File: config.mk
export PLATFORM = ihp-sg13g2
export DESIGN_NAME = bht_predictor_flat
export DESIGN_NICKNAME = d
export VERILOG_FILES = /design/src/rtl/bht_predictor_if.sv /design/src/rtl/bht_predictor.sv /design/src/flat_wrapper.sv
export SDC_FILE = /design/constraint.sdc
export NUM_CORES = 1
export LEC_CHECK = 0
export ABC_AREA = 1
export BUFFER_PORTS_ARGS = -buffer_cell sg13g2_buf_2
export CAP_MARGIN = 0
export CELL_PAD_IN_SITES_DETAIL_PLACEMENT = 0
export CELL_PAD_IN_SITES_GLOBAL_PLACEMENT = 2
export CORE_AREA = 18 18 225 269
export CTS_CLUSTER_DIAMETER = 100
export DETAILED_ROUTE_END_ITERATION = 8
export DIE_AREA = 0 0 243 287
export PLACE_DENSITY_LB_ADDON = 0.1
export SLEW_MARGIN = 15
export SYNTH_ARGS = -nofsm -noshare
export SYNTH_HDL_FRONTEND = slang
export SYNTH_SLANG_ARGS = --single-unit
export TNS_END_PERCENT = 10
File: constraint.sdc
create_clock -name clk -period 2.58 [get_ports clk]
set_input_delay 0.129 -clock clk [delete_from_list [all_inputs] [get_ports clk]]
set_output_delay 0.129 -clock clk [all_outputs]
set_load 0.02 [all_outputs]
File: src/rtl/bht_predictor_if.sv
// Fetch/execute-side signal bundle for the branch history table.
// master: pipeline side (drives PC, stall and resolved-branch updates).
// slave:  predictor side (returns prediction, index and perf counters).
interface bht_predictor_if #(
    parameter int PC_W   = 32,
    parameter int IDX_W  = 6,
    parameter int PERF_W = 32
);
    logic              stall;
    logic [PC_W-1:0]   pc_IF;
    logic              taken_IF;
    logic [IDX_W-1:0]  index_IF;
    logic              upd_valid;
    logic [IDX_W-1:0]  upd_index;
    logic              upd_taken;
    logic              upd_pred;
    logic [PERF_W-1:0] branch_cnt;
    logic [PERF_W-1:0] mispredict_cnt;

    modport master (
        output stall, pc_IF, upd_valid, upd_index, upd_taken, upd_pred,
        input  taken_IF, index_IF, branch_cnt, mispredict_cnt
    );

    modport slave (
        input  stall, pc_IF, upd_valid, upd_index, upd_taken, upd_pred,
        output taken_IF, index_IF, branch_cnt, mispredict_cnt
    );
endinterface

File: src/rtl/bht_predictor.sv
// Branch history table: per-entry saturating counters, optional gshare
// indexing through a global history register, and branch/mispredict
// performance counters. Lookup is combinational; training happens on the
// clock edge when a resolved branch is presented and the pipe is not stalled.
module bht_predictor #(
    parameter int unsigned ENTRIES   = 64,
    parameter int unsigned CTR_W     = 2,
    parameter int unsigned GHR_W     = 0,
    parameter int unsigned PC_W      = 32,
    parameter int unsigned INDEX_LSB = 2,
    parameter int unsigned PERF_W    = 32,
    localparam int unsigned IDX_W    = $clog2(ENTRIES)
) (
    input logic            clk,
    input logic            rst_n,
    bht_predictor_if.slave bus
);
    logic [CTR_W-1:0]  ctr_q [ENTRIES];
    logic [IDX_W-1:0]  hist_idx;
    logic [IDX_W-1:0]  idx;
    logic [PERF_W-1:0] branch_q;
    logic [PERF_W-1:0] mispred_q;
    logic              upd_en;
    logic              unused_pc;

    assign upd_en    = bus.upd_valid & ~bus.stall;
    // Only a slice of the PC feeds the index.
    assign unused_pc = ^bus.pc_IF;

    generate
        if (GHR_W == 0) begin : g_bimodal
            assign hist_idx = '0;
        end else begin : g_gshare
            logic [GHR_W-1:0] ghr_q;

            // Global history: shift in each resolved outcome (oldest bit drops off).
            always_ff @(posedge clk or negedge rst_n) begin
                if (!rst_n) begin
                    ghr_q <= '0;
                end else if (upd_en) begin
                    // Truncating {ghr, taken} keeps the low GHR_W bits, which also
                    // covers the single-bit history case without a separate branch.
                    ghr_q <= GHR_W'({ghr_q, bus.upd_taken});
                end
            end

            assign hist_idx = IDX_W'(ghr_q);
        end
    endgenerate

    assign idx          = bus.pc_IF[INDEX_LSB +: IDX_W] ^ hist_idx;
    assign bus.index_IF = idx;
    // No bypass: a same-cycle update is seen only after the edge.
    assign bus.taken_IF = ctr_q[idx][CTR_W-1];

    // Counter table: saturating train of the addressed entry only.
    always_ff @(posedge clk or negedge rst_n) begin
        if (!rst_n) begin
            for (int unsigned i = 0; i < ENTRIES; i++) begin
                ctr_q[i] <= '0;
            end
        end else if (upd_en) begin
            if (bus.upd_taken) begin
                if (ctr_q[bus.upd_index] != '1) begin
                    ctr_q[bus.upd_index] <= ctr_q[bus.upd_index] + CTR_W'(1);
                end
            end else begin
                if (ctr_q[bus.upd_index] != '0) begin
                    ctr_q[bus.upd_index] <= ctr_q[bus.upd_index] - CTR_W'(1);
                end
            end
        end
    end

    // Performance counters: saturate at all-ones instead of wrapping.
    always_ff @(posedge clk or negedge rst_n) begin
        if (!rst_n) begin
            branch_q  <= '0;
            mispred_q <= '0;
        end else if (upd_en) begin
            if (branch_q != '1) begin
                branch_q <= branch_q + PERF_W'(1);
            end
            if ((bus.upd_pred != bus.upd_taken) && (mispred_q != '1)) begin
                mispred_q <= mispred_q + PERF_W'(1);
            end
        end
    end

    assign bus.branch_cnt     = branch_q;
    assign bus.mispredict_cnt = mispred_q;
endmodule
File: src/flat_wrapper.sv
// flat-port wrapper written by rule: the top's interface ports become plain ports
module bht_predictor_flat 
#(
    parameter int unsigned ENTRIES   = 64,
    parameter int unsigned CTR_W     = 2,
    parameter int unsigned GHR_W     = 0,
    parameter int unsigned PC_W      = 32,
    parameter int unsigned INDEX_LSB = 2,
    parameter int unsigned PERF_W    = 32,
    localparam int unsigned IDX_W    = $clog2(ENTRIES)
)
  (clk, rst_n, bus_stall, bus_pc_IF, bus_upd_valid, bus_upd_index, bus_upd_taken, bus_upd_pred, bus_taken_IF, bus_index_IF, bus_branch_cnt, bus_mispredict_cnt);
  bht_predictor_if #(.PC_W(PC_W), .PERF_W(PERF_W)) bus_i ();
  input logic clk;
  input logic rst_n;
  input wire logic [$bits(bus_i.stall)-1:0] bus_stall;
  input wire logic [$bits(bus_i.pc_IF)-1:0] bus_pc_IF;
  input wire logic [$bits(bus_i.upd_valid)-1:0] bus_upd_valid;
  input wire logic [$bits(bus_i.upd_index)-1:0] bus_upd_index;
  input wire logic [$bits(bus_i.upd_taken)-1:0] bus_upd_taken;
  input wire logic [$bits(bus_i.upd_pred)-1:0] bus_upd_pred;
  output wire logic [$bits(bus_i.taken_IF)-1:0] bus_taken_IF;
  output wire logic [$bits(bus_i.index_IF)-1:0] bus_index_IF;
  output wire logic [$bits(bus_i.branch_cnt)-1:0] bus_branch_cnt;
  output wire logic [$bits(bus_i.mispredict_cnt)-1:0] bus_mispredict_cnt;
  assign bus_i.stall = bus_stall;
  assign bus_i.pc_IF = bus_pc_IF;
  assign bus_i.upd_valid = bus_upd_valid;
  assign bus_i.upd_index = bus_upd_index;
  assign bus_i.upd_taken = bus_upd_taken;
  assign bus_i.upd_pred = bus_upd_pred;
  assign bus_taken_IF = bus_i.taken_IF;
  assign bus_index_IF = bus_i.index_IF;
  assign bus_branch_cnt = bus_i.branch_cnt;
  assign bus_mispredict_cnt = bus_i.mispredict_cnt;
  bht_predictor #(.ENTRIES(ENTRIES), .CTR_W(CTR_W), .GHR_W(GHR_W), .PC_W(PC_W), .INDEX_LSB(INDEX_LSB), .PERF_W(PERF_W)) u_core (.clk(clk), .rst_n(rst_n), .bus(bus_i));
endmodule
File: ihp-sg13g2_excerpts/config.mk
# Excerpt of ihp-sg13g2/config.mk
# The design's config.mk overrides what is set with ?=.
export DONT_USE_CELLS += \
sg13g2_lgcp_1 \
sg13g2_sighold \
sg13g2_slgcp_1 \
sg13g2_dfrbp_2
export CORE_MARGIN ?= 17.5
export PLACE_DENSITY ?= 0.65
export MIN_ROUTING_LAYER    ?= Metal2
export MAX_ROUTING_LAYER    ?= Metal5
File: ihp-sg13g2_excerpts/tech.lef
# Excerpt of ihp-sg13g2/lef/sg13g2_tech.lef
LAYER Metal2
  TYPE ROUTING ;
  DIRECTION VERTICAL ;
  PITCH 0.48 ;
  WIDTH 0.20 ;
END Metal2
LAYER Metal3
  TYPE ROUTING ;
  DIRECTION HORIZONTAL ;
  PITCH 0.42 ;
  WIDTH 0.20 ;
END Metal3
LAYER Metal4
  TYPE ROUTING ;
  DIRECTION VERTICAL ;
  PITCH 0.48 ;
  WIDTH 0.20 ;
END Metal4
LAYER Metal5
  TYPE ROUTING ;
  DIRECTION HORIZONTAL ;
  PITCH 0.42 ;
  WIDTH 0.20 ;
END Metal5
# Excerpt of ihp-sg13g2/lef/sg13g2_stdcell.lef
SITE CoreSite
  CLASS CORE ;
  SIZE 0.48 BY 3.78 ;
END CoreSite
File: ihp-sg13g2_excerpts/setRC.tcl
# Excerpt of ihp-sg13g2/setRC.tcl
# Resistance in kohm and capacitance in pF, per um of wire. Final timing uses extracted values instead.
set_layer_rc -layer Metal2 -resistance 2.53519E-03 -capacitance 1.69121E-04
set_layer_rc -layer Metal3 -resistance 1.54329E-03 -capacitance 1.82832E-04
set_layer_rc -layer Metal4 -resistance 6.31424E-04 -capacitance 1.66454E-04
set_layer_rc -layer Metal5 -resistance 6.84051E-04 -capacitance 8.57431E-05
set_wire_rc -signal -resistance 2.07259E-03 -capacitance 1.73072E-04
set_wire_rc -clock -resistance 2.48603E-03 -capacitance 1.44812E-04
File: ihp-sg13g2_excerpts/cells.lib
/* Parts of the Liberty data used for synthesis and timing (excerpt, values as in the source). It
   holds, for a selection of cell families, the type with the most total area after synthesis (run
   1). Some cells of the worst setup path after layout (run 1) are included. Delay tables are given
   for some arcs of that path. Other cells, attributes and tables are omitted. */
/* ihp-sg13g2/lib/sg13g2_stdcell_typ_1p20V_25C.lib */
library (sg13g2_stdcell_typ_1p20V_25C) {
  delay_model : table_lookup;
  capacitive_load_unit (1,pf);
  leakage_power_unit : "1pW";
  time_unit : "1ns";
  voltage_unit : "1V";
  nom_temperature : 25;
  nom_voltage : 1.2;
  operating_conditions (sg13g2_stdcell_typ_1p20V_25C) {
    process : 1;
    temperature : 25;
    voltage : 1.2;
  }
  lu_table_template (TIMING_DELAY_7x7ds1) {
    variable_1 : input_net_transition;
    variable_2 : total_output_net_capacitance;
  }
  cell (sg13g2_a21oi_1) {
    area : 9.072;
    cell_leakage_power : 114.477;
    pin (Y) {
      direction : "output";
      function : "!((A1*A2)+B1)";
    }
    pin (A1) {
      direction : "input";
      capacitance : 0.00301392;
      rise_capacitance : 0.00298592;
      fall_capacitance : 0.00304192;
    }
    pin (A2) {
      direction : "input";
      capacitance : 0.00304949;
      rise_capacitance : 0.00309582;
      fall_capacitance : 0.00300316;
    }
    pin (B1) {
      direction : "input";
      capacitance : 0.00287829;
      rise_capacitance : 0.0029488;
      fall_capacitance : 0.00280779;
    }
  }
  cell (sg13g2_buf_4) {
    area : 14.5152;
    pin (X) {
      direction : "output";
      function : "A";
      timing () {
        related_pin : "A";
        timing_sense : positive_unate;
        timing_type : combinational;
        cell_fall (TIMING_DELAY_7x7ds1) {
          index_1 ("0.0186, 0.0966, 0.174, 0.3294, 0.6408, 1.263, 2.5074");
          index_2 ("0.001, 0.0936, 0.156, 0.2592, 0.432, 0.72, 1.2");
          values ( \
            "0.0624446, 0.126646, 0.162059, 0.219971, 0.3164, 0.47678, 0.744084", \
            "0.0998451, 0.165055, 0.200625, 0.258456, 0.354944, 0.515315, 0.782426", \
            "0.124525, 0.191821, 0.227359, 0.285247, 0.381483, 0.541902, 0.809068", \
            "0.159644, 0.231784, 0.267445, 0.325087, 0.421314, 0.581694, 0.848629", \
            "0.206049, 0.287523, 0.324136, 0.381138, 0.476863, 0.636349, 0.903047", \
            "0.260422, 0.356317, 0.393672, 0.451581, 0.546171, 0.704788, 0.970741", \
            "0.316414, 0.433542, 0.476436, 0.536923, 0.632485, 0.792146, 1.05667" \
          );
        }
      }
    }
    pin (A) {
      direction : "input";
      capacitance : 0.00370215;
      rise_capacitance : 0.0038592;
      fall_capacitance : 0.00354511;
    }
  }
  cell (sg13g2_dfrbpq_1) {
    area : 48.9888;
    cell_leakage_power : 510.516;
    pin (Q) {
      direction : "output";
      function : "IQ";
    }
    pin (CLK) {
      direction : "input";
      capacitance : 0.00276968;
      rise_capacitance : 0.00296935;
      fall_capacitance : 0.00253673;
    }
    pin (D) {
      direction : "input";
      capacitance : 0.00141962;
      rise_capacitance : 0.00140953;
      fall_capacitance : 0.00142972;
    }
    pin (RESET_B) {
      direction : "input";
      capacitance : 0.00508666;
      rise_capacitance : 0.00509659;
      fall_capacitance : 0.00507838;
    }
    ff (IQ,IQN) {
      clear : "RESET_B'";
      clocked_on : "CLK";
      next_state : "D";
    }
  }
  cell (sg13g2_nand2_1) {
    area : 7.2576;
    cell_leakage_power : 81.2456;
    pin (Y) {
      direction : "output";
      function : "!(A*B)";
    }
    pin (A) {
      direction : "input";
      capacitance : 0.00288593;
      rise_capacitance : 0.00292764;
      fall_capacitance : 0.00284422;
    }
    pin (B) {
      direction : "input";
      capacitance : 0.00297812;
      rise_capacitance : 0.00309603;
      fall_capacitance : 0.0028602;
    }
  }
  cell (sg13g2_nand4_1) {
    area : 10.8864;
    pin (Y) {
      direction : "output";
      function : "!(A*B*C*D)";
      timing () {
        related_pin : "D";
        timing_sense : negative_unate;
        timing_type : combinational;
        cell_fall (TIMING_DELAY_7x7ds1) {
          index_1 ("0.0186, 0.0966, 0.174, 0.3294, 0.6408, 1.263, 2.5074");
          index_2 ("0.001, 0.0234, 0.039, 0.0648, 0.108, 0.18, 0.3");
          values ( \
            "0.0829563, 0.26089, 0.383439, 0.585524, 0.924268, 1.4886, 2.429", \
            "0.108794, 0.289985, 0.412895, 0.615797, 0.954387, 1.51909, 2.45905", \
            "0.1265, 0.313436, 0.436884, 0.639755, 0.978807, 1.54337, 2.48389", \
            "0.15249, 0.354015, 0.480567, 0.684932, 1.02435, 1.58912, 2.53059", \
            "0.187634, 0.422377, 0.557601, 0.77073, 1.11463, 1.68012, 2.62139", \
            "0.228723, 0.531543, 0.685669, 0.918641, 1.28188, 1.86062, 2.80524", \
            "0.284925, 0.693449, 0.885356, 1.15815, 1.56272, 2.18255, 3.1595" \
          );
        }
      }
    }
    pin (A) {
      direction : "input";
      capacitance : 0.00287103;
      rise_capacitance : 0.00290247;
      fall_capacitance : 0.00283958;
    }
    pin (B) {
      direction : "input";
      capacitance : 0.00301034;
      rise_capacitance : 0.00310698;
      fall_capacitance : 0.00291369;
    }
    pin (C) {
      direction : "input";
      capacitance : 0.00302907;
      rise_capacitance : 0.00313842;
      fall_capacitance : 0.00291972;
    }
    pin (D) {
      direction : "input";
      capacitance : 0.00299934;
      rise_capacitance : 0.00312127;
      fall_capacitance : 0.00287742;
    }
  }
  cell (sg13g2_nor2_1) {
    area : 7.2576;
    cell_leakage_power : 82.9235;
    pin (Y) {
      direction : "output";
      function : "!(A+B)";
    }
    pin (A) {
      direction : "input";
      capacitance : 0.00304068;
      rise_capacitance : 0.00301218;
      fall_capacitance : 0.00306918;
    }
    pin (B) {
      direction : "input";
      capacitance : 0.00291906;
      rise_capacitance : 0.00299277;
      fall_capacitance : 0.00284534;
    }
  }
  cell (sg13g2_o21ai_1) {
    area : 9.072;
    cell_leakage_power : 126.64;
    pin (Y) {
      direction : "output";
      function : "!((A1+A2)*B1)";
    }
    pin (A1) {
      direction : "input";
      capacitance : 0.00337155;
      rise_capacitance : 0.00346418;
      fall_capacitance : 0.00327892;
    }
    pin (A2) {
      direction : "input";
      capacitance : 0.0033406;
      rise_capacitance : 0.00352754;
      fall_capacitance : 0.00315366;
    }
    pin (B1) {
      direction : "input";
      capacitance : 0.00320963;
      rise_capacitance : 0.00329962;
      fall_capacitance : 0.00311964;
    }
  }
}
The excerpt's cells in the synthesized netlist (run 1)
- cells by type (library cell ; number ; total area (µm²)):
    dfrbpq_1 ; 192 ; 9405.8
    nand2_1 ; 196 ; 1422.5
    nor2_1 ; 157 ; 1139.4
    a21oi_1 ; 123 ; 1115.9
    o21ai_1 ; 86 ; 780.2
    nand4_1 ; 16 ; 174.2
    buf_4 ; 2 ; 29.0
    types not in the excerpt (23) ; 377 ; 3592.3
    all cells ; 1149 ; 17659.4

Worst setup path after layout (run 1), arc by arc
Extracted parasitics: loads include the wires, and delays are computed at the effective capacitance, not at the whole load.
- kind: register to register
- launch clock arrival: 0.3695 ns
- arc by arc (library cell ; arc ; edges ; input wire delay (ns) ; input transition (ns) ; output load (pF) ; cell delay (ns) ; output arrival (ns)):
    dfrbpq_1 ; CLK to Q ; rise to rise ; 0.0000 ; 0.0261 ; 0.0112 ; 0.1896 ; 0.5591
    nand3_1 ; C to Y ; rise to fall ; 0.0002 ; 0.0547 ; 0.0100 ; 0.1242 ; 0.6834
    nor3_2 ; B to Y ; fall to rise ; 0.0001 ; 0.1049 ; 0.0107 ; 0.1352 ; 0.8187
    nand4_1 ; A to Y ; rise to fall ; 0.0001 ; 0.1060 ; 0.0111 ; 0.1702 ; 0.9890
    nor3_2 ; B to Y ; fall to rise ; 0.0002 ; 0.1589 ; 0.0071 ; 0.1301 ; 1.1193
    nand4_1 ; D to Y ; rise to fall ; 0.0000 ; 0.0932 ; 0.0117 ; 0.1940 ; 1.3134
    nor3_2 ; A to Y ; fall to rise ; 0.0002 ; 0.1612 ; 0.0122 ; 0.1593 ; 1.4729
    nand4_1 ; A to Y ; rise to fall ; 0.0002 ; 0.1154 ; 0.0031 ; 0.1058 ; 1.5788
    buf_2 ; A to X ; fall to fall ; 0.0000 ; 0.0869 ; 0.0139 ; 0.1104 ; 1.6892
    nor3_2 ; C to Y ; fall to rise ; 0.0002 ; 0.0351 ; 0.0070 ; 0.0787 ; 1.7680
    nand4_1 ; A to Y ; rise to fall ; 0.0000 ; 0.0811 ; 0.0099 ; 0.1514 ; 1.9195
    nor3_2 ; B to Y ; fall to rise ; 0.0002 ; 0.1443 ; 0.0071 ; 0.1270 ; 2.0466
    nand4_1 ; A to Y ; rise to fall ; 0.0000 ; 0.0913 ; 0.0094 ; 0.1514 ; 2.1980
    buf_2 ; A to X ; fall to fall ; 0.0001 ; 0.1468 ; 0.0275 ; 0.1496 ; 2.3477
    buf_8 ; A to X ; fall to fall ; 0.0005 ; 0.0569 ; 0.0327 ; 0.0925 ; 2.4407
    buf_4 ; A to X ; fall to fall ; 0.0003 ; 0.0282 ; 0.0259 ; 0.0842 ; 2.5252
    nand3_1 ; A to Y ; fall to rise ; 0.0005 ; 0.0336 ; 0.0043 ; 0.0402 ; 2.5659
    nand2_1 ; B to Y ; rise to fall ; 0.0000 ; 0.0470 ; 0.0027 ; 0.0514 ; 2.6173
- arrival: 2.6173 ns
- required time: 2.8345 ns
- slack: 0.2172 ns

==> results of run 1 <==
==> Yosys cell counts, drive strengths merged, types with 17 or more instances <==
library cell and instances:
a21oi 127, a22oi 53, buf 55, dfrbpq 192, inv 84, nand2 204
nand3 47, nor2 157, nor2b 17, nor3 26, o21ai 86, xnor2 34
==> path summary, 6_finish.rpt <==
path | from | slack (ns) | end
worst max-delay path | u_core.bus.branch_cnt[1]$_DFFE_PN0P_ | 0.22 | u_core.bus.branch_cnt[1]$_DFFE_PN0P_
worst min-delay path | bus_upd_index[3] | 0.13 | u_core.ctr_q[86]$_DFFE_PN0P_
worst max register to register | u_core.bus.branch_cnt[1]$_DFFE_PN0P_ | 0.22 | u_core.bus.branch_cnt[1]$_DFFE_PN0P_
worst min register to register | u_core.bus.mispredict_cnt[21]$_DFFE_PN0P_ | 0.28 | u_core.bus.mispredict_cnt[21]$_DFFE_PN0P_
max in group asynchronous | rst_n | 1.79 | u_core.ctr_q[20]$_DFFE_PN0P_
min in group asynchronous | rst_n | 0.16 | u_core.bus.branch_cnt[12]$_DFFE_PN0P_
==> sequential cells by signal (all words and copies together), names as in the netlist <==
signal                     count
u_core.ctr_q                 128
u_core.bus.branch_cnt         32
u_core.bus.mispredict_cnt     32
==> area by class of cell <==
type / instances / area (um2)
Fill cell: 3300 / 30500
Sequential cell: 192 / 9410
Multi-Input combinational cell: 818 / 7330
Timing Repair Buffer: 259 / 2260
Clock buffer: 49 / 1500
Inverter: 84 / 457
==> power by group <==
group / switching, W / internal [W] / total, W
Sequential: 0.000116 / 0.00433 / 0.00445
Combinational: 0.000422 / 0.000233 / 0.000655
Clock: 0.000930 / 0.00184 / 0.00277
Total: 0.00147 / 0.00640 / 0.00787
==> worst max-delay path, cell delays in order (launching register included) <==
cell,delay (ns)
sg13g2_dfrbpq_1,0.19
sg13g2_nand3_1,0.12
sg13g2_nor3_2,0.14
sg13g2_nand4_1,0.17
sg13g2_nor3_2,0.13
sg13g2_nand4_1,0.19
sg13g2_nor3_2,0.16
sg13g2_nand4_1,0.11
sg13g2_buf_2,0.11
sg13g2_nor3_2,0.08
sg13g2_nand4_1,0.15
sg13g2_nor3_2,0.13
sg13g2_nand4_1,0.15
sg13g2_buf_2,0.15
sg13g2_buf_8,0.09
sg13g2_buf_4,0.08
sg13g2_nand3_1,0.04
sg13g2_nand2_1,0.05
==> per-stage QoR <==
step / setup TNS [ns] / power [W] / utilization, % / setup WS [ns] / hold slack, ns
5_1_grt: -0.163 / 0.00815 / 40.7 / -0.0263 / 0.135
3_5_place_dp: -0.0295 / 0.00514 / 37.4 / -0.0115 / 0.275
3_3_place_gp: 0 / 0.00514 / 37.4 / 0.0235 / 0.277
6_report: 0 / 0.00787 / 40.7 / 0.217 / 0.132
2_1_floorplan: 0 / 0.00480 / - / 0.0833 / 0.226
4_1_cts: 0 / 0.00792 / 40.3 / 0.0478 / 0.0923
==> logic make-up after synthesis <==
group | Yosys count | share of synthesized area (%)
and+or+nand+nor | 494 | 22.3
DFF | 192 | 53.3
AOI/OAI and AO/OA | 279 | 15.3
xor gates and xnor gates | 45 | 3.70
buffers and inverters | 139 | 5.35
==> routing by layer <==
metal | up-vias | routed length, um | GRT usage [%]
Metal1 | 4518 | - | -
Metal2 | 4099 | 23200 | 20.9
Metal3 | 134 | 20200 | 14.1
Metal4 | 0 | 1080 | 0.0625
Metal5 | - | 0 | 0
==> timing repair <==
item / CTS / global route
hold buffers: 0 / 0
resized for setup: 0 / 15
setup buffers: 0 / 14
setup endpoints to repair: 0 / 61
==> impl_metrics.env, run 1 <==
export IMPL_finalNetCount=1448
export IMPL_clkTransAtPathRegs_ns=0.03
export IMPL_area_growth_syn_to_layout_pct=18.7
export IMPL_non_filler_cell_area_final_um2=21000
export IMPL_layout_cells_most_common="sg13g2_nand2_1"
export IMPL_ctsRootBufferMaster="sg13g2_buf_8"
export IMPL_synth_area_leader_cell="sg13g2_dfrbpq_1"
export IMPL_critPathLaunchType="flip-flop"
export IMPL_grt_setup_unrepaired="yes"
export IMPL_post_synth_top_area_fraction_pct=53.3
export IMPL_hold_viol_final=0
export IMPL_synth_net_count=1193
export IMPL_grt_pass1_wl_um=66900
export IMPL_critical_path_sink_type="flip-flop"
export IMPL_power_leakage_nw=2000
export IMPL_yosysWarnings=1
export IMPL_row_count=66
export IMPL_yosysUniqueCellTypes=30
export IMPL_routedWlPerCell_um=31.7
export IMPL_final_layout_size_suffix_gt1_share_pct=13.9
export IMPL_timing_critical_path_fanout_max=8
export IMPL_place_area_um2=19300
export IMPL_firstDrtPassIters=4
export IMPL_floorplan_die_area_um2=69700
export IMPL_well_taps=0
export IMPL_drv_fanout=1
export IMPL_dp_cells=1339
export IMPL_yosys_top_cells_area="sg13g2_dfrbpq_1 53%, sg13g2_nand2_1 8.1%, sg13g2_nor2_1 6.5%, sg13g2_a21oi_1 6.3%, sg13g2_o21ai_1 4.4%"
export IMPL_numCtsBuffers=49
export IMPL_maxCapViolCount=0
export IMPL_ctsHtreeMaxLevel=5
export IMPL_route_detailed_vias_per_inst=6.24
export IMPL_routed_via_count=8751
export IMPL_rr_worst_depth=17
export IMPL_core_area_um2=51500
export IMPL_slew_violations=0
export IMPL_dr_first_iter_drc_count=425
export IMPL_relSlewSlack_pct=87.9
export IMPL_cell_count_of_the_worst_hold_path=4
export IMPL_postSynthCellCount=1149
export IMPL_worst_slew_pin_slew_ns=0.303
export IMPL_fmax_mhz=423
export IMPL_tritoncts_clock_tree="done"
export IMPL_seq_area_frac_synth_pct=53.3
export IMPL_synth_area_um2=17700
export IMPL_post_route_period_util_pct=91.6
export IMPL_fin_cells=1402
export IMPL_die_height_um=287
export IMPL_worst_clk_skew_ns=0.0105
export IMPL_initial_antenna_violation_count=0
export IMPL_grt_pass1_vias=9207
export IMPL_violations="fanout limit"
export IMPL_clock_tree_buffer_depth=3
export IMPL_syn_avg_cell_area_um2=15.4
export IMPL_clock_sink_count=192
export IMPL_grt_util_all_layers_pct=8.60
export IMPL_fp_dieW_um=243
export IMPL_criticalPathCategory="flip-flop to flip-flop"
export IMPL_drt_wl_total_um=44400
export IMPL_finalWeightedCongestion=0.526
export IMPL_status="complete, but fails checks"
export IMPL_arrival_time_reported_for_the_critical_path_endpoint_ns=2.62
export IMPL_num_io_pins=115
export IMPL_top_library_cells_by_usage_in_the_layout_fill_and_taps_aside="196 x sg13g2_nand2_1, 191 x sg13g2_dfrbpq_1, 155 x sg13g2_nor2_1"
export IMPL_drt_drc=0
export IMPL_crit_required_ns=2.83
export IMPL_global_route_overflow_total=0
export IMPL_antennaDiodeCount=0
export IMPL_placement_io_buffers=88
export IMPL_pd_cells_nw_per_um2=376
export IMPL_vdd_ir_drop_max_uv=7110
export IMPL_min_path_type="input pin to flip-flop"
export IMPL_setup_viol=0
export IMPL_synth_top_flop_cell="sg13g2_dfrbpq_1"
export IMPL_starting_density_of_the_core_pct=34.3
export IMPL_final_antenna_violating_net_count=0
export IMPL_ys_seq_elements=192
export IMPL_dp_hpwl_um=34800
export IMPL_timing_final_crit_period_ns=2.36
export IMPL_worst_skew_pair_late_latency_ns=0.38
export IMPL_grt_start_max_net_pins=17
(Power assumes the default switching activity.)
==> inputs of run 2 (changes only) <==
--- a/config.mk
+++ b/config.mk
@@ -11,6 +11,7 @@
 export CELL_PAD_IN_SITES_DETAIL_PLACEMENT = 0
 export CELL_PAD_IN_SITES_GLOBAL_PLACEMENT = 2
 export CORE_AREA = 18 18 225 269
+export CTS_BUF_LIST = sg13g2_buf_4 sg13g2_buf_8
 export CTS_CLUSTER_DIAMETER = 100
 export DETAILED_ROUTE_END_ITERATION = 8
 export DIE_AREA = 0 0 243 287
==> run 2 against run 1 <==
The run still ends with fanout limit unresolved. Maximum frequency shrank 1.2%. Worst setup slack worse by 0.029 ns. Cell count about the same. Flip-flop and latch count unchanged. Design area decreased by 1.7%. Highest routed layer unchanged. Sequential share of layout area rose by 0.80 points. Clock power shrank 19%. Critical path depth stayed put. Via count grew 0.54%. First-iteration DRC count grew 0.47%. Clock skew fell by 0.0048 ns. Largest cell class unchanged. Power is 6.6% lower.
==> impl_metrics.env, run 2 (synthesis results as in run 1) <==
export IMPL_relSlewSlack_pct=88.1
export IMPL_dr_first_iter_drc_count=427
export IMPL_largest_register_ffs=128
export IMPL_post_route_period_util_pct=92.7
export IMPL_layout_core_utilization_pct=40.0
export IMPL_fmax_mhz=418
export IMPL_critical_path_sink_type="flip-flop"
export IMPL_pd_cells_nw_per_um2=357
export IMPL_timing_final_crit_period_ns=2.39
export IMPL_numCtsBuffers=49
export IMPL_route_metal3_wl_um=20200
export IMPL_timing_rr_end="u_core.bus.branch_cnt[1]$_DFFE_PN0P_"
export IMPL_clkTransAtPathRegs_ns=0.03
export IMPL_initial_antenna_violation_count=0
export IMPL_critical_path_max_stage_delay_ns=0.20
export IMPL_fp_dieW_um=243
export IMPL_power_leakage_nw=2010
export IMPL_row_count=66
export IMPL_setup_viol=0
export IMPL_slew_violations=0
export IMPL_drv_fanout=1
export IMPL_num_io_pins=115
export IMPL_slowest_stage="sg13g2_nand4_1"
export IMPL_grt_pass1_vias=9186
export IMPL_ctsRootBufferMaster="sg13g2_buf_8"
export IMPL_antennaDiodeCount=0
export IMPL_criticalPathCategory="flip-flop to flip-flop"
export IMPL_worst_skew_pair_late_latency_ns=0.31
export IMPL_worst_clk_skew_ns=0.00571
export IMPL_crit_reg2reg_launch="u_core.bus.branch_cnt[1]$_DFFE_PN0P_"
export IMPL_hold_viol_final=0
export IMPL_largest_register="u_core.ctr_q"
export IMPL_route_detailed_vias_per_inst=6.27
export IMPL_total_buffers_and_inverters_traversed_by_the_critical_path=4
export IMPL_firstDrtPassIters=4
export IMPL_rrSetupSlack_ns=0.19
export IMPL_final_layout_size_suffix_gt1_share_pct=14.0
export IMPL_holdBufCountCts=0
export IMPL_final_antenna_violating_net_count=0
export IMPL_finalNetCount=1449
export IMPL_finalWeightedCongestion=0.526
export IMPL_hold_worst_slack_ns=0.187
export IMPL_area_growth_syn_to_layout_pct=16.6
export IMPL_drt_wl_total_um=44600
export IMPL_placement_io_buffers=88
export IMPL_maxCapViolCount=0
export IMPL_floorplan_die_area_um2=69700
export IMPL_violations="fanout limit"
export IMPL_dp_hpwl_um=34800
export IMPL_routed_via_count=8798
export IMPL_grt_util_all_layers_pct=8.58
export IMPL_well_taps=0
export IMPL_crit_family="simple AND/OR/NAND/NOR gates"
export IMPL_fin_cells=1403
export IMPL_final_setup_tns_ns=0
export IMPL_clock_tree_buffer_depth=3
export IMPL_global_route_overflow_total=0
export IMPL_die_height_um=287
export IMPL_routedWlPerCell_um=31.8
export IMPL_top_library_cells_by_usage_in_the_layout_fill_and_taps_aside="196 x sg13g2_nand2_1, 191 x sg13g2_dfrbpq_1, 155 x sg13g2_nor2_1"
export IMPL_grt_start_max_net_pins=17
export IMPL_arrival_time_reported_for_the_critical_path_endpoint_ns=2.58
export IMPL_ctsHtreeMaxLevel=5
export IMPL_starting_density_of_the_core_pct=34.3
export IMPL_wl_metal4_um=1020
export IMPL_place_ws_ns=-0.0115
export IMPL_crit_required_ns=2.77
export IMPL_tritoncts_clock_tree="done"
export IMPL_dp_cells=1339
export IMPL_final_worst_path_setup_slack_ns=0.188
export IMPL_clock_sink_count=192
export IMPL_min_path_type="input pin to flip-flop"
export IMPL_metal2_length_um=23300
export IMPL_timing_critical_path_fanout_max=8
export IMPL_vdd_ir_drop_max_uv=8420
export IMPL_grt_setup_unrepaired="yes"
export IMPL_rr_worst_depth=17
export IMPL_drt_drc=0
export IMPL_status="complete, but fails checks"
export IMPL_crit_path_cells="nand3_1, nor3_2, nand4_1, nor3_2, nand4_1, nor3_2, nand4_1, buf_2, nor3_2, nand4_1, nor3_2, nand4_1, buf_2, buf_4, buf_4, nand3_1, nand2_1"
export IMPL_dr_max_layer_used="Metal4"
export IMPL_critPathLaunchType="flip-flop"
export IMPL_layout_cells_most_common="sg13g2_nand2_1"
export IMPL_worst_slew_pin_slew_ns=0.299
export IMPL_core_area_um2=51500
export IMPL_grt_pass1_wl_um=66800
export IMPL_min_to="u_core.ctr_q[86]$_DFFE_PN0P_"
export IMPL_min_delay_start="bus_upd_index[3]"
export IMPL_cell_count_of_the_worst_hold_path=4
==> run 2: metrics by stage <==
step / power [W] / cell area (um2)
global placement: 0.00514 / 19300
detailed placement: 0.00514 / 19300
CTS: 0.00739 / 20400
global route: 0.00762 / 20600
floorplan: 0.00480 / 17700
finish: 0.00735 / 20600
==> run 2: metal layers <==
| layer | vias up | track usage, % |
|---|---|---|
| Metal1 | 4525 | - |
| Metal3 | 130 | 14.0 |
| Metal2 | 4143 | 20.9 |
| Metal4 | 0 | 0.0625 |
| Metal5 | - | 0 |
==> run 2: how the worst max path moves through the flow <==
stage / start / endpoint / slack, ns / cells after the start
after global placement: bus_upd_index[1] / u_core.ctr_q[27]$_DFFE_PN0P_ / 0.02 / 21
final: u_core.bus.branch_cnt[1]$_DFFE_PN0P_ / u_core.bus.branch_cnt[1]$_DFFE_PN0P_ / 0.19 / 17
after CTS: u_core.bus.branch_cnt[2]$_DFFE_PN0P_ / u_core.bus.branch_cnt[11]$_DFFE_PN0P_ / 0.05 / 16
after floorplan: u_core.bus.branch_cnt[0]$_DFFE_PN0P_ / u_core.bus.branch_cnt[28]$_DFFE_PN0P_ / 0.08 / 15
after detailed placement: bus_upd_index[1] / u_core.ctr_q[26]$_DFFE_PN0P_ / -0.01 / 21
after global routing: u_core.bus.branch_cnt[2]$_DFFE_PN0P_ / u_core.bus.branch_cnt[7]$_DFFE_PN0P_ / -0.04 / 17
==> run 2: layout make-up <==
| class | instances | area [um2] |
|---|---|---|
| repair buffers | 260 | 2240 |
| inverters | 84 | 457 |
| clock buffers | 49 | 1160 |
| fillers | 3333 | 30900 |
| flip-flops and latches | 192 | 9410 |
| multi-input cells | 818 | 7330 |
==> run 2: worst register-to-register path: stages (launching register included) <==
cell,delay [ns]
sg13g2_dfrbpq_1,0.19
sg13g2_nand3_1,0.12
sg13g2_nor3_2,0.14
sg13g2_nand4_1,0.17
sg13g2_nor3_2,0.13
sg13g2_nand4_1,0.20
sg13g2_nor3_2,0.17
sg13g2_nand4_1,0.11
sg13g2_buf_2,0.11
sg13g2_nor3_2,0.08
sg13g2_nand4_1,0.16
sg13g2_nor3_2,0.13
sg13g2_nand4_1,0.15
sg13g2_buf_2,0.14
sg13g2_buf_4,0.10
sg13g2_buf_4,0.09
sg13g2_nand3_1,0.04
sg13g2_nand2_1,0.05
==> run 2: repair_timing <==
item | CTS | global route
setup buffers | 0 | 15
setup endpoints to repair | 0 | 61
resized for setup | 0 | 13
==> run 2: power breakdown <==
group | internal (W) | switching (W)
Sequential | 0.00433 | 0.000116
Clock | 0.00139 | 0.000858
Combinational | 0.000232 | 0.000423
Total | 0.00595 | 0.00140
==> inputs of run 3 (changes only) <==
--- a/config.mk
+++ b/config.mk
@@ -10,11 +10,12 @@
 export CAP_MARGIN = 0
 export CELL_PAD_IN_SITES_DETAIL_PLACEMENT = 0
 export CELL_PAD_IN_SITES_GLOBAL_PLACEMENT = 2
-export CORE_AREA = 18 18 225 269
+export CORE_AREA = 18 18 244 247
 export CTS_BUF_LIST = sg13g2_buf_4 sg13g2_buf_8
 export CTS_CLUSTER_DIAMETER = 100
 export DETAILED_ROUTE_END_ITERATION = 8
-export DIE_AREA = 0 0 243 287
+export DIE_AREA = 0 0 262 265
+export HOLD_SLACK_MARGIN = 0.03
 export PLACE_DENSITY_LB_ADDON = 0.1
 export SLEW_MARGIN = 15
 export SYNTH_ARGS = -nofsm -noshare
==> run 3 against run 2 <==
The run still ends with fanout limit unresolved. Sequential share of layout area down 1.1 points. Flip-flop and latch count is the same. Maximum frequency grew 3.9%. Clock-buffer cell count did not move. Largest power group unchanged. Highest routed layer unchanged.
==> impl_metrics.env, run 3 (synthesis results as in run 1) <==
export IMPL_core_area_um2=51200
export IMPL_route_detailed_vias_per_inst=6.10
export IMPL_largest_register="u_core.ctr_q"
export IMPL_firstDrtPassIters=5
export IMPL_crit_required_ns=2.76
export IMPL_dp_hpwl_um=34300
export IMPL_metal2_length_um=21900
export IMPL_fmax_mhz=434
export IMPL_grt_setup_unrepaired="yes"
export IMPL_global_route_overflow_total=0
export IMPL_cell_count_of_the_worst_hold_path=4
export IMPL_layout_cells_most_common="sg13g2_nand2_1"
export IMPL_ctsHtreeMaxLevel=5
export IMPL_vdd_ir_drop_max_uv=8450
export IMPL_routedWlPerCell_um=30.6
export IMPL_finalNetCount=1485
export IMPL_slowest_stage="sg13g2_nand4_1"
export IMPL_power_leakage_nw=1960
export IMPL_antennaDiodeCount=0
export IMPL_drt_drc=0
export IMPL_worst_clk_skew_ns=0.00626
export IMPL_place_area_um2=19800
export IMPL_grt_util_all_layers_pct=8.50
export IMPL_clkTransAtPathRegs_ns=0.03
export IMPL_violations="fanout limit"
export IMPL_routed_via_count=8783
export IMPL_relSlewSlack_pct=86.3
export IMPL_crit_reg2reg_launch="u_core.bus.branch_cnt[2]$_DFFE_PN0P_"
export IMPL_post_route_period_util_pct=89.3
export IMPL_dp_cells=1377
export IMPL_well_taps=0
export IMPL_top_library_cells_by_usage_in_the_layout_fill_and_taps_aside="195 x sg13g2_nand2_1, 192 x sg13g2_dfrbpq_1, 155 x sg13g2_nor2_1"
export IMPL_tritoncts_clock_tree="done"
export IMPL_hold_viol_final=0
export IMPL_critPathLaunchType="flip-flop"
export IMPL_arrival_time_reported_for_the_critical_path_endpoint_ns=2.48
export IMPL_finalWeightedCongestion=0.498
export IMPL_final_antenna_violating_net_count=0
export IMPL_rr_worst_depth=16
export IMPL_non_filler_cell_area_final_um2=21100
export IMPL_final_seq_area_um2=9410
export IMPL_route_metal3_wl_um=21300
export IMPL_critical_path_sink_type="flip-flop"
export IMPL_timing_rr_end="u_core.bus.branch_cnt[0]$_DFFE_PN0P_"
export IMPL_ctsRootBufferMaster="sg13g2_buf_8"
export IMPL_fp_dieW_um=262
export IMPL_numCtsBuffers=49
export IMPL_slew_violations=0
export IMPL_row_count=60
export IMPL_multiInputGateArea_um2=7340
export IMPL_maxCapViolCount=0
export IMPL_clock_tree_buffer_depth=3
export IMPL_min_delay_start="bus_stall"
export IMPL_status="complete, but fails checks"
export IMPL_min_to="u_core.bus.branch_cnt[1]$_DFFE_PN0P_"
export IMPL_worst_skew_pair_late_latency_ns=0.31
export IMPL_drt_wl_total_um=44100
export IMPL_floorplan_die_area_um2=69400
export IMPL_critical_path_max_stage_delay_ns=0.19
export IMPL_initial_antenna_violation_count=0
export IMPL_placement_io_buffers=88
export IMPL_grt_start_max_net_pins=17
export IMPL_grt_pass1_wl_um=67000
export IMPL_largest_register_ffs=128
export IMPL_grt_pass1_vias=9242
export IMPL_rrSetupSlack_ns=0.28
export IMPL_final_layout_size_suffix_gt1_share_pct=15.6
export IMPL_fillers=3263
export IMPL_min_path_type="input pin to flip-flop"
export IMPL_criticalPathCategory="flip-flop to flip-flop"
export IMPL_setup_viol=0
export IMPL_wl_metal4_um=870
export IMPL_num_io_pins=115
export IMPL_worst_slew_pin_slew_ns=0.342
export IMPL_timing_final_crit_period_ns=2.30
export IMPL_pd_cells_nw_per_um2=351
export IMPL_die_height_um=265
export IMPL_clock_sink_count=192
export IMPL_timing_critical_path_fanout_max=8
export IMPL_fin_cells=1439
export IMPL_dr_first_iter_drc_count=448
export IMPL_drv_fanout=1
export IMPL_area_growth_syn_to_layout_pct=19.6
export IMPL_starting_density_of_the_core_pct=34.5
export IMPL_crit_path_cells="nand3_1, nor3_2, nand4_1, nor3_2, nand4_1, nor3_2, nand4_1, buf_2, nor3_2, nand4_1, nor3_2, nand4_1, buf_4, nand2_2, buf_1, xnor2_1"
-- run 3: cell type report --
type                            count  share of cell area (%)
Inverter                           84                    2.17
Multi-Input combinational cell    818                    34.7
Clock buffer                       49                    5.47
Sequential cell                   192                    44.5
Timing Repair Buffer              296                    13.1
-- run 3: per-layer routing --
layer | GRT usage (%) | vias up | share of wire (%)
Metal3 | 14.6 | 110 | 48
Metal2 | 20.0 | 4084 | 50
Metal5 | 0 | - | 0
Metal4 | 0 | 0 | 2.0
Metal1 | - | 4589 | -
-- run 3: report_power, final --
group          switching, W  internal (W)
Sequential         0.000109       0.00433
Clock              0.000860       0.00139
Combinational      0.000434      0.000289
Total               0.00140       0.00601
-- run 3: worst max-delay path: cells and delay by family (launching register included) --
| family | cells | cell delay (ns) |
|---|---|---|
| xor+xnor | 1 | 0.10 |
| simple gates | 12 | 1.52 |
| flops | 1 | 0.18 |
| buf+inv | 3 | 0.37 |
-- run 3: how the worst max path moves through the flow --
stage / to / slack, ns / start
6_report: u_core.bus.branch_cnt[0]$_DFFE_PN0P_ / 0.28 / u_core.bus.branch_cnt[2]$_DFFE_PN0P_
4_1_cts: u_core.bus.branch_cnt[24]$_DFFE_PN0P_ / 0.02 / u_core.bus.branch_cnt[2]$_DFFE_PN0P_
3_3_place_gp: u_core.bus.branch_cnt[24]$_DFFE_PN0P_ / 0.007 / u_core.bus.branch_cnt[2]$_DFFE_PN0P_
3_5_place_dp: u_core.ctr_q[9]$_DFFE_PN0P_ / 0.02 / bus_upd_index[1]
2_1_floorplan: u_core.bus.branch_cnt[28]$_DFFE_PN0P_ / 0.08 / u_core.bus.branch_cnt[0]$_DFFE_PN0P_
5_1_grt: u_core.bus.branch_cnt[0]$_DFFE_PN0P_ / -0.02 / u_core.bus.branch_cnt[2]$_DFFE_PN0P_
-- run 3: repair_timing --
item,CTS,global route
setup buffers,0,13
gates resized for setup,0,11
setup endpoints to repair,0,66
hold buffers,0,0
endpoints found under the hold margin,0,0
-- run 3: through the flow --
stage / power, W / TNS, ns / hold WS (ns) / worst slack (ns) / util (%)
5_1_grt: 0.00768 / -0.0897 / 0.120 / -0.0165 / 41.3
6_report: 0.00741 / 0 / 0.128 / 0.277 / 41.3
3_5_place_dp: 0.00521 / 0 / 0.282 / 0.0183 / 38.7
3_3_place_gp: 0.00521 / 0 / 0.278 / 0.00710 / 38.7
4_1_cts: 0.00746 / 0 / 0.107 / 0.0189 / 41.0
2_1_floorplan: 0.00480 / 0 / 0.226 / 0.0833 / -
